## config.mk

```make
export PLATFORM = asap7
export DESIGN_NAME = w_r16_bank_wr_gen_flat
export DESIGN_NICKNAME = d
export VERILOG_FILES = /design/src/rtl/w_r16_bank_wr_gen_if.sv /design/src/rtl/w_r16_bank_wr_gen.sv /design/src/flat_wrapper.sv
export SDC_FILE = /design/constraint.sdc
export NUM_CORES = 1
export LEC_CHECK = 0
export ABC_AREA = 1
export BUFFER_PORTS_ARGS = -buffer_cell BUFx4_ASAP7_75t_R
export CAP_MARGIN = 20
export CORE_AREA = 1 1 24.3 24.5
export CORNER = WC
export CTS_BUF_LIST = BUFx8_ASAP7_75t_R
export CTS_CLUSTER_SIZE = 10
export DETAILED_ROUTE_END_ITERATION = 8
export DIE_AREA = 0 0 25.3 25.5
export HOLD_SLACK_MARGIN = 12.0
export PLACE_DENSITY_LB_ADDON = 0.15
export SYNTH_ARGS = -nofsm -noshare
export SYNTH_HDL_FRONTEND = slang
export SYNTH_SLANG_ARGS = --single-unit
export TNS_END_PERCENT = 1
```

## constraint.sdc

```tcl
# times in ps, capacitances in fF
create_clock -name clk -period 740 [get_ports clk]
set_clock_uncertainty 5 [all_clocks]
set_input_delay 111 -clock clk [delete_from_list [all_inputs] [get_ports clk]]
set_output_delay 111 -clock clk [all_outputs]
set_load 2 [all_outputs]
```

## src/rtl/w_r16_bank_wr_gen_if.sv

```systemverilog
// Group-input handshake and per-bank write-mux drive bundle for the radix-16 write-back scheduler.
// master = producer/observer side, slave = the scheduler itself.
interface w_r16_bank_wr_gen_if #(
    parameter int MA_width = 8,
    parameter int D_width  = 16
);
    logic                     start;
    logic                     in_valid;
    logic                     in_ready;
    logic [16*D_width-1:0]    in_data;
    logic [16*MA_width-1:0]   A_lane;
    logic [16*D_width-1:0]    D_lane;
    logic [16*5-1:0]          sel_bank;
    logic [15:0]              w_enable_bank;
    logic                     busy;
    logic                     done;

    modport master (
        output start, in_valid, in_data,
        input  in_ready, A_lane, D_lane, sel_bank, w_enable_bank, busy, done
    );

    modport slave (
        input  start, in_valid, in_data,
        output in_ready, A_lane, D_lane, sel_bank, w_enable_bank, busy, done
    );
endinterface

```

## src/rtl/w_r16_bank_wr_gen.sv

```systemverilog
// Radix-16 write-back scheduler: rotates each accepted group of 16 lanes onto the 16 SRAM banks
// by the base-16 digit sum of the group index, one registered stage ahead of the bank write muxes.
//
// state | meaning
// IDLE  | waiting for start
// RUN   | accepting groups 0..GROUPS-1
// DONE  | final group presented to the banks, one cycle
module w_r16_bank_wr_gen #(
    parameter int GROUPS   = 16,
    parameter int MA_width = 8,
    parameter int D_width  = 16
) (
    input  logic              clk,
    input  logic              rst_n,
    w_r16_bank_wr_gen_if.slave bus
);
    localparam int NIB = (MA_width + 3) / 4;
    localparam logic [MA_width-1:0] G_LAST = MA_width'(GROUPS - 1);

    typedef enum logic [1:0] {S_IDLE, S_RUN, S_DONE} state_t;

    state_t                  state_q, state_d;
    logic [MA_width-1:0]     g_q, g_d;
    logic                    accept;
    logic [NIB*4-1:0]        g_pad;
    logic [3:0]              rot;

    logic [16*MA_width-1:0]  a_lane_q, a_lane_d;
    logic [16*D_width-1:0]   d_lane_q, d_lane_d;
    logic [16*5-1:0]         sel_bank_q, sel_bank_d;
    logic [15:0]             w_enable_q, w_enable_d;

    // state register
    always_ff @(posedge clk or negedge rst_n) begin
        if (!rst_n) begin
            state_q <= S_IDLE;
            g_q     <= '0;
        end else begin
            state_q <= state_d;
            g_q     <= g_d;
        end
    end

    // next-state
    always_comb begin
        state_d = state_q;
        g_d     = g_q;
        case (state_q)
            S_IDLE: begin
                if (bus.start) begin
                    g_d     = '0;
                    state_d = S_RUN;
                end
            end
            S_RUN: begin
                if (bus.in_valid) begin
                    g_d = g_q + 1'b1;
                    if (g_q == G_LAST) state_d = S_DONE;
                end
            end
            S_DONE:  state_d = S_IDLE;
            default: state_d = S_IDLE;
        endcase
    end

    // FSM outputs
    always_comb begin
        bus.in_ready = (state_q == S_RUN);
        bus.busy     = (state_q != S_IDLE);
        bus.done     = (state_q == S_DONE);
        accept       = bus.in_valid && (state_q == S_RUN);
    end

    // Digit-sum rotation wraps at 4 bits, so the sum is already mod 16.
    always_comb begin
        g_pad = '0;
        g_pad[MA_width-1:0] = g_q;
        rot = 4'd0;
        for (int i = 0; i < NIB; i++) begin
            rot = rot + g_pad[i*4 +: 4];
        end
    end

    always_comb begin
        a_lane_d   = a_lane_q;
        d_lane_d   = d_lane_q;
        w_enable_d = 16'h0000;
        sel_bank_d = '0;
        for (int b = 0; b < 16; b++) begin
            sel_bank_d[b*5 +: 5] = accept ? {1'b0, 4'(b) - rot} : 5'd16;
        end
        if (accept) begin
            a_lane_d   = {16{g_q}};
            d_lane_d   = bus.in_data;
            w_enable_d = 16'hFFFF;
        end
    end

    // Idle select value 16 is what turns the bank's chip enable off downstream.
    always_ff @(posedge clk or negedge rst_n) begin
        if (!rst_n) begin
            a_lane_q   <= '0;
            d_lane_q   <= '0;
            w_enable_q <= 16'h0000;
            for (int b = 0; b < 16; b++) begin
                sel_bank_q[b*5 +: 5] <= 5'd16;
            end
        end else begin
            a_lane_q   <= a_lane_d;
            d_lane_q   <= d_lane_d;
            w_enable_q <= w_enable_d;
            sel_bank_q <= sel_bank_d;
        end
    end

    assign bus.A_lane        = a_lane_q;
    assign bus.D_lane        = d_lane_q;
    assign bus.sel_bank      = sel_bank_q;
    assign bus.w_enable_bank = w_enable_q;
endmodule

```

## src/flat_wrapper.sv

```systemverilog
// flat-port wrapper written by rule: the top's interface ports become plain ports
module w_r16_bank_wr_gen_flat 
#(
    parameter int GROUPS   = 16,
    parameter int MA_width = 8,
    parameter int D_width  = 16
)
  (clk, rst_n, bus_start, bus_in_valid, bus_in_data, bus_in_ready, bus_A_lane, bus_D_lane, bus_sel_bank, bus_w_enable_bank, bus_busy, bus_done);
  w_r16_bank_wr_gen_if #(.MA_width(MA_width), .D_width(D_width)) bus_i ();
  input  logic clk;
  input  logic rst_n;
  input wire logic [$bits(bus_i.start)-1:0] bus_start;
  input wire logic [$bits(bus_i.in_valid)-1:0] bus_in_valid;
  input wire logic [$bits(bus_i.in_data)-1:0] bus_in_data;
  output wire logic [$bits(bus_i.in_ready)-1:0] bus_in_ready;
  output wire logic [$bits(bus_i.A_lane)-1:0] bus_A_lane;
  output wire logic [$bits(bus_i.D_lane)-1:0] bus_D_lane;
  output wire logic [$bits(bus_i.sel_bank)-1:0] bus_sel_bank;
  output wire logic [$bits(bus_i.w_enable_bank)-1:0] bus_w_enable_bank;
  output wire logic [$bits(bus_i.busy)-1:0] bus_busy;
  output wire logic [$bits(bus_i.done)-1:0] bus_done;
  assign bus_i.start = bus_start;
  assign bus_i.in_valid = bus_in_valid;
  assign bus_i.in_data = bus_in_data;
  assign bus_in_ready = bus_i.in_ready;
  assign bus_A_lane = bus_i.A_lane;
  assign bus_D_lane = bus_i.D_lane;
  assign bus_sel_bank = bus_i.sel_bank;
  assign bus_w_enable_bank = bus_i.w_enable_bank;
  assign bus_busy = bus_i.busy;
  assign bus_done = bus_i.done;
  w_r16_bank_wr_gen #(.GROUPS(GROUPS), .MA_width(MA_width), .D_width(D_width)) u_core (.clk(clk), .rst_n(rst_n), .bus(bus_i));
endmodule
```

==> flow_summary.yaml, run 1 <==
layout:
  nets: 2671
  fill_cells: 2848
  n_antenna_cell: 0
  regArea_um2: 116
  drive_gt1_share_pct: 34.9
  final_area_um2: 298
  area_delta_synth_final_pct: 39.0
  multi_input_area_um2: 62.2
sta:
  grt_setup_unrepaired: "false"
  period_needed_ps: 646
  tns_ps: 0
  clock.fmax_mhz: 1550
  fin_crit_sh_pct: 87.2
  worst_pin_slew_ps: 266
  hold_violations: 0
  hold_ws_ps: 35.1
  final_max_slew_viol_count: 0
  slew_headroom_pct: 16.9
  final-setup-viol-count: 0
placement:
  routabilityCongestion: 0.603
  portBuffers: 742
  dpl-instance-area_um2: 289
  hpwl_um: 4870
synth:
  syn-instance-count: 1584
  synth_cell_types: 31
  synth_area_um2: 214
  synth.area.top_cells: "DFFASRHQNx1, AO21x1, AND3x1"
  syn_area_per_cell_um2: 0.135
  yosys.area.top_type: "DFFASRHQNx1"
  synth-seq-area-share_pct: 54.1
  synth_top_area_share_pct: 54.1
  yosys_warnings: 1
  synth-seq-cells: 306
die:
  die_x_um: 25.3
  rows: 86
  start_util_pct: 39.7
  ios: 743
  die_area_um2: 645
  coreArea_um2: 540
  die_h_um: 25.5
clocking:
  cts_made_buffers: 39
  cts_setup_buffers: 0
  clock_path_buffers: 3
  h-tree-depth: 2
  cts-root-buf: "BUFx8"
  clk_pin_slew_ps: 24
  cts_tree: "done"
  clk_latency_ps: 120
  cts_resized: 0
  cts.sinks: 306
  cts_hold_buf: 1
worst_setup_path:
  worstSetupPathType: "flop to flop"
  cp_data_arrival_time_ps: 723
  slowest_stage: "FAx1"
  cpPeakStageDelay_ps: 152
  path_max_fanout: 7
  crit_family: "adder cells"
  worstSetupStartpointType: "flop"
  required_ps: 818
  path_cells: "NOR2x2, FAx1, INVx1, AOI21x1, OAI21x1, INVx1, OAI21x1, AOI21x1"
  end_kind: "flop"
  crit_buf_inv: 2
worst_hold_path:
  worst_hold_path_type: "input port to async pin"
route:
  wl_m4_um: 1030
  drc: 0
  vias: 17200
  via_per_inst: 6.58
  drt-total-wl_um: 6430
  route.m3.wl_um: 2660
  wl_per_cell_um: 2.46
  wl_m2_um: 2180
  drt-initial-drc-count: 359
  dr.pass1.iters: 4
  ant_nets: 0
global_routing:
  gr-max-usage-layer: "M2"
  grt_pass1_vias: 15900
  m3_usage_pct: 19.9
  m4_usage_pct: 7.82
  grt_max_degree: 101
  use_m2_pct: 24.8
  grt_pass1_wl_um: 9420
  grtUsageTotal_pct: 11.6
  grt_remaining_overflow: 0
status:
  outcome: "finished clean"
power:
  peakVddDrop_v: 0.00210
  leakage_nw: 3270
  p_per_area_nw_per_um2: 6900
  power_mw: 2.06
job:
  cap_violations: 0
## kinds of logic after synthesis
family	count (synthesis)	share of synthesized area, %
AOI/OAI and AO/OA	336	14.6
adders and majority gates	1	0.0952
xor gates and xnor gates	4	0.299
buffers and inverters	606	16.9
other	1	0.0204
DFF	306	54.1
and+or+nand+nor	330	14.0
## flip-flops by register name, indices dropped and copies added, names as in the netlist
name,count
u_core.g_pad,8
u_core.bus.w_enable_bank,1
u_core.state_q,2
u_core.bus.D_lane,256
u_core.bus.sel_bank,31
u_core.bus.A_lane,8
## synthesized netlist by cell type (all sizes together)
cell,n
AND2,9
AND3,261
AND4,1
AO21,269
AOI21,24
AOI22,1
BUF,286
DFFASRHQN,306
FA,1
INV,320
NAND2,18
NAND3,4
NOR2,33
NOR3,2
OA21,4
OAI21,36
OAI22,2
OR3,2
TIEHI,1
XNOR2,2
XOR2,2
## layout by cell type, fill, tap and decap left out, types with 2 or more instances in the layout
| master | Yosys | layout |
|---|---|---|
| TIEHIx1 | 1 | 306 |
| BUFx3 | 28 | 4 |
| NAND2x1 | 14 | 14 |
| OA21x2 | 4 | 4 |
| INVx2 | 5 | 6 |
| NAND3x1 | 4 | 4 |
| NOR2x1 | 26 | 26 |
| AO21x1 | 269 | 269 |
| BUFx8 | 0 | 47 |
| AOI21x1 | 24 | 24 |
| NOR2x2 | 7 | 7 |
| OR3x1 | 2 | 2 |
| BUFx4 | 0 | 740 |
| NAND2x2 | 4 | 4 |
| INVx4 | 1 | 2 |
| AND2x2 | 9 | 9 |
| OAI21x1 | 36 | 36 |
| XOR2x2 | 2 | 2 |
| BUFx5 | 1 | 7 |
| AND3x1 | 260 | 260 |
| NOR3x1 | 2 | 2 |
| XNOR2x2 | 2 | 2 |
| BUFx2 | 248 | 9 |
| OAI22x1 | 2 | 2 |
| INVx1 | 314 | 333 |
| BUFx6f | 5 | 4 |
| DFFASRHQNx1 | 306 | 306 |
## final cells by class
| cell class | count | share of cell area [%] |
|---|---|---|
| multi-input combinational | 671 | 20.9 |
| timing repair buffer | 766 | 26.3 |
| clock buffer | 46 | 2.70 |
| inverter | 320 | 4.73 |
| sequential | 306 | 38.9 |
| tap | 172 | 1.68 |
| clock inverter | 22 | 0.352 |
| tie | 306 | 4.49 |
## where the power goes
group | switching (mW) | total, mW | internal (mW) | leakage [nW]
Sequential | 0.0478 | 0.608 | 0.560 | 707
Combinational | 0.589 | 1.15 | 0.554 | 2400
Clock | 0.135 | 0.304 | 0.169 | 162
Total | 0.771 | 2.06 | 1.28 | 3270
## final timing paths
path                                                     from                                 end  slack (ps)  depth (start not counted)
setup reg to reg                  u_core.g_pad[0]$_DFFE_PN0P_   u_core.bus.sel_bank[43]$_DFF_PN0_          94                          8
min in group clk                              bus_in_data[27]   u_core.bus.D_lane[27]$_DFFE_PN0P_          45                          3
hold reg to reg            u_core.bus.A_lane[120]$_DFFE_PN0P_  u_core.bus.A_lane[120]$_DFFE_PN0P_          89                          1
hold / removal                                          rst_n  u_core.bus.D_lane[226]$_DFFE_PN0P_          35                          3
setup / recovery                  u_core.g_pad[0]$_DFFE_PN0P_   u_core.bus.sel_bank[43]$_DFF_PN0_          94                          8
max in group asynchronous                               rst_n  u_core.bus.D_lane[217]$_DFFE_PN0P_         478                          4
## metrics by stage
step / setup WS, ps / util (%) / instances
2_1_floorplan: 133 / - / 1889
3_3_place_gp: 105 / 53.5 / 2539
3_5_place_dp: 93.5 / 53.5 / 2539
4_1_cts: 91.1 / 55.2 / 2608
5_1_grt: 50.3 / 55.2 / 2609
6_report: 94.4 / 55.2 / 2609
## worst min-delay path, delay by kind of cell
family	cells	cell delay [ps]
buf+inv	3	88
## layer usage
metal	share of wire [%]	vias to the layer above
M7	0	-
M3	41	1498
M5	8.7	0
M4	16	467
M2	34	9081
M1	-	6124
M6	0	0
Power figures use the tool's default switching activity.
==> run 2, diff against run 1 <==
Settings changed: CORE_AREA 1 1 24.3 24.5 to unset, CORE_MARGIN set to 1, CORE_UTILIZATION set to 40, DIE_AREA 0 0 25.3 25.5 to unset, PLACE_DENSITY_LB_ADDON 0.15 to 0.2.
==> flow_summary.yaml, run 2 (synthesized netlist as in run 1, its figures left out) <==
status:
  outcome: "finished clean"
layout:
  nets: 2673
  final_area_um2: 298
  n_antenna_cell: 0
  layout_common_cells: "BUFx4, INVx1, DFFASRHQNx1, TIEHIx1, AO21x1"
  fill_cells: 2847
  final_cells: 2603
  drive_gt1_share_pct: 35.0
  area_delta_synth_final_pct: 38.8
  largest_reg_flops: 256
  final_common_cell: "BUFx4"
  final_util_pct: 56.1
route:
  wl_m4_um: 1040
  dr.pass1.iters: 4
  drt-total-wl_um: 6320
  vias: 17300
  wl_per_cell_um: 2.43
  drc: 0
  ant_nets: 0
  route.m3.wl_um: 2630
  drt-initial-drc-count: 384
  wl_m2_um: 2130
  via_per_inst: 6.64
worst_setup_path:
  path_max_fanout: 7
  cp_data_arrival_time_ps: 728
  end_kind: "flop"
  r2r_cells: 8
  worstSetupStartpointType: "flop"
  required_ps: 813
  worstSetupPathType: "flop to flop"
die:
  die_x_um: 25.2
  rows: 85
  die_h_um: 25.2
  start_util_pct: 40.4
  die_area_um2: 633
  ios: 743
  coreArea_um2: 530
power:
  switching_share_pct: 37.5
  peakVddDrop_v: 0.00211
  p_comb_share_pct: 55.8
  clock_power_share_pct: 14.5
  switchingPower_uw: 769
  intPower_mw: 1.28
  p_per_area_nw_per_um2: 6890
  leakage_nw: 3270
  power_mw: 2.05
  seq_power_share_pct: 29.6
placement:
  dpl-instance-area_um2: 289
  hpwl_um: 4750
  dpl.cell_count: 2539
  post-place-ws_ps: 92.5
  portBuffers: 742
  routabilityCongestion: 0.597
worst_hold_path:
  worst_hold_path_type: "input port to async pin"
sta:
  fin_crit_sh_pct: 88.5
  worst_slack_ps: 85.2
  grt_setup_unrepaired: "false"
  worst_pin_slew_ps: 256
  final-setup-viol-count: 0
  hold_violations: 0
  tns_ps: 0
  final_max_slew_viol_count: 0
  period_needed_ps: 655
  slew_headroom_pct: 20.1
  clock.fmax_mhz: 1530
  hold_ws_ps: 37.9
clocking:
  clk_pin_slew_ps: 20
  cts_tree: "done"
  cts_resized: 0
  cts-root-buf: "BUFx8"
  h-tree-depth: 2
  clock_path_buffers: 3
  cts_setup_buffers: 0
  clk_latency_ps: 119
  cts.sinks: 306
  cts_made_buffers: 39
global_routing:
  grt_pass1_vias: 15800
  grtUsageTotal_pct: 11.7
  grt_pass1_wl_um: 9370
  grt_max_degree: 99
  grt_remaining_overflow: 0
job:
  cap_violations: 0
## run 2: cell count changes in the layout (fill, tap and decap cells not counted), sizes merged
cell  previous run  this run
BUF            812       813
INV            342       337
## run 2: what timing repair did
item                                    CTS  global route
hold endpoints to repair                 73             1
hold buffers                              1             1
endpoints found under the setup margin    0             0
## run 2: final cells by class
cell class	instances	area, um2	share of cell area (%)
flip-flops and latches	306	116	39.0
repair buffers	768	78.4	26.3
multi-input cells	671	62.2	20.9
inverters	320	14.1	4.74
tie cells	306	13.4	4.49
clock buffers	45	7.87	2.64
well taps	170	4.96	1.66
clock inverters	17	0.831	0.279
## run 2: worst max-delay path, cell delays in order (launching register included)
cell	delay, ps
DFFASRHQNx1	133
NOR2x2	48
FAx1	152
INVx1	84
AOI21x1	50
OAI21x1	44
INVx1	44
OAI21x1	28
AOI21x1	25
## run 2: metal layers
layer | global-route usage (%) | part of all wire, %
M2 | 25.6 | 34
M3 | 19.7 | 42
M4 | 7.30 | 16
M5 | 6.02 | 8.3
M6 | 0 | 0
M7 | 0 | 0
## run 2: worst paths after layout
path	startpoint	endpoint	slack, ps
setup / recovery	u_core.g_pad[0]$_DFFE_PN0P_	u_core.bus.sel_bank[3]$_DFF_PN0_	85
hold / removal	rst_n	u_core.bus.D_lane[91]$_DFFE_PN0P_	38
setup reg to reg	u_core.g_pad[0]$_DFFE_PN0P_	u_core.bus.sel_bank[3]$_DFF_PN0_	85
hold reg to reg	u_core.bus.A_lane[120]$_DFFE_PN0P_	u_core.bus.A_lane[120]$_DFFE_PN0P_	82
max in group asynchronous	rst_n	u_core.bus.D_lane[115]$_DFFE_PN0P_	471
min in group clk	bus_in_data[255]	u_core.bus.D_lane[255]$_DFFE_PN0P_	45
## run 2: power by group through the flow
stage          logic, mW  clock network (mW)  registers (mW)
4_1_cts             1.15               0.301           0.609
5_1_grt             1.20               0.315           0.615
2_1_floorplan      0.750                   0           0.605
3_3_place_gp        1.14                   0           0.615
6_report            1.15               0.298           0.608
3_5_place_dp        1.15                   0           0.616
==> run 3, diff against run 2 <==
Settings changed: CTS_CLUSTER_DIAMETER set to 8, PLACE_DENSITY_LB_ADDON 0.2 to 0.08, RECOVER_POWER set to 25.
==> flow_summary.yaml, run 3 (synthesized netlist as in run 1, its figures left out) <==
route:
  dr.pass1.iters: 4
  drt-total-wl_um: 6540
  drt-initial-drc-count: 383
  ant_nets: 0
  wl_per_cell_um: 2.53
  vias: 17300
  via_per_inst: 6.71
  drc: 0
worst_setup_path:
  end_kind: "async pin"
  worstSetupStartpointType: "input port"
  worstSetupPathType: "input port to async pin"
  cp_data_arrival_time_ps: 828
  crit_top_cell: "BUFx2"
  cpPeakStageDelay_ps: 334
  slowest_stage: "BUFx2"
  path_max_fanout: 88
  regToRegSetupSlack_ps: 94
  path_cells: "BUFx2, BUFx2, BUFx2"
  required_ps: 879
die:
  start_util_pct: 40.4
  die_h_um: 25.2
  die_area_um2: 633
  ios: 743
  rows: 85
  coreArea_um2: 530
  die_x_um: 25.2
sta:
  final_max_slew_viol_count: 295
  hold_violations: 0
  fin_crit_sh_pct: 93.2
  period_needed_ps: 690
  tns_ps: 0
  final-setup-viol-count: 0
  clock.fmax_mhz: 1450
  grt_setup_unrepaired: "false"
  slew_headroom_pct: -99.1
  worst_pin_slew_ps: 637
global_routing:
  grt_pass1_vias: 15700
  grt_remaining_overflow: 0
  grt_max_degree: 119
  m4_usage_pct: 9.08
  m3_usage_pct: 19.6
  use_m2_pct: 26.3
  grtUsageTotal_pct: 12.1
  grt_pass1_wl_um: 9570
  gr-max-usage-layer: "M2"
clocking:
  cts_made_buffers: 36
  clock_path_buffers: 3
  cts_tree: "done"
  cts-root-buf: "BUFx8"
  cts_hold_buf: 1
  cts_setup_buffers: 0
  clk_latency_ps: 119
  cts.sinks: 306
  clk_pin_slew_ps: 22
  h-tree-depth: 2
  cts_resized: 0
power:
  leakage_nw: 3230
  p_per_area_nw_per_um2: 6840
  peakVddDrop_v: 0.00173
  power_mw: 2.02
status:
  violations: "slew limit"
  outcome: "finished, violations left"
layout:
  final_common_cell: "BUFx4"
  n_antenna_cell: 0
  area_delta_synth_final_pct: 37.7
  largest_reg_flops: 256
  nets: 2669
  final_util_pct: 55.7
  drive_gt1_share_pct: 34.9
  layout_common_cells: "BUFx4, INVx1, DFFASRHQNx1, TIEHIx1, AO21x1"
  final_area_um2: 295
placement:
  routabilityCongestion: 0.594
  hpwl_um: 4880
  portBuffers: 742
  dpl-instance-area_um2: 289
job:
  cap_violations: 0
worst_hold_path:
  worst_hold_path_type: "input port to flop"
-- run 3: cell count changes in the layout (fill, tap and decap cells not counted) --
cell,delta
INVx1,-13
BUFx8,-7
BUFx2,+5
BUFx6f,-4
BUFx3,-3
BUFx5,+2
BUFx12,-1
INVx3,-1
-- run 3: critical path: cells and delay by family --
kind | cells | cell delay [ps]
buffers and inverters | 3 | 591
-- run 3: worst paths after layout --
path	startpoint	end	cells past startpoint
setup / recovery	rst_n	u_core.bus.D_lane[187]$_DFFE_PN0P_	3
hold / removal	bus_in_data[106]	u_core.bus.D_lane[106]$_DFFE_PN0P_	3
setup reg to reg	u_core.g_pad[0]$_DFFE_PN0P_	u_core.bus.sel_bank[43]$_DFF_PN0_	8
hold reg to reg	u_core.bus.A_lane[120]$_DFFE_PN0P_	u_core.bus.A_lane[120]$_DFFE_PN0P_	1
max in group clk	u_core.g_pad[0]$_DFFE_PN0P_	u_core.bus.sel_bank[43]$_DFF_PN0_	8
min in group asynchronous	rst_n	u_core.bus.D_lane[79]$_DFFE_PN0P_	2
-- run 3: cell type report --
| type | count | area (um2) |
|---|---|---|
| clock buffer | 38 | 6.65 |
| multi-input combinational | 671 | 62.2 |
| timing repair buffer | 767 | 78.0 |
| sequential | 306 | 116 |
| fill | 2845 | 235 |
| inverter | 320 | 14.1 |
| tap | 170 | 4.96 |
| tie | 306 | 13.4 |
| clock inverter | 3 | 0.190 |
-- run 3: per-stage QoR --
stage / hold slack, ps / setup WS [ps] / std cells
final: 46.4 / 50.5 / 2581
after CTS: 17.2 / 92.2 / 2581
after floorplan: 63.2 / 133 / 1889
after global placement: 92.4 / 102 / 2539
after detailed placement: 93.2 / 90.5 / 2539
after global routing: 36.2 / 39.3 / 2581
-- run 3: layer usage --
| layer | up-vias | wire length (um) |
|---|---|---|
| M1 | 6096 | - |
| M7 | - | 0 |
| M2 | 9262 | 2270 |
| M6 | 0 | 3 |
| M3 | 1488 | 2630 |
| M5 | 10 | 517 |
| M4 | 469 | 1110 |
-- run 3: report_power, final --
part / total, mW / switching, mW / internal, mW / leakage [nW]
sequential: 0.609 / 0.0481 / 0.560 / 707
combinational: 1.15 / 0.590 / 0.555 / 2390
clock: 0.264 / 0.127 / 0.137 / 128
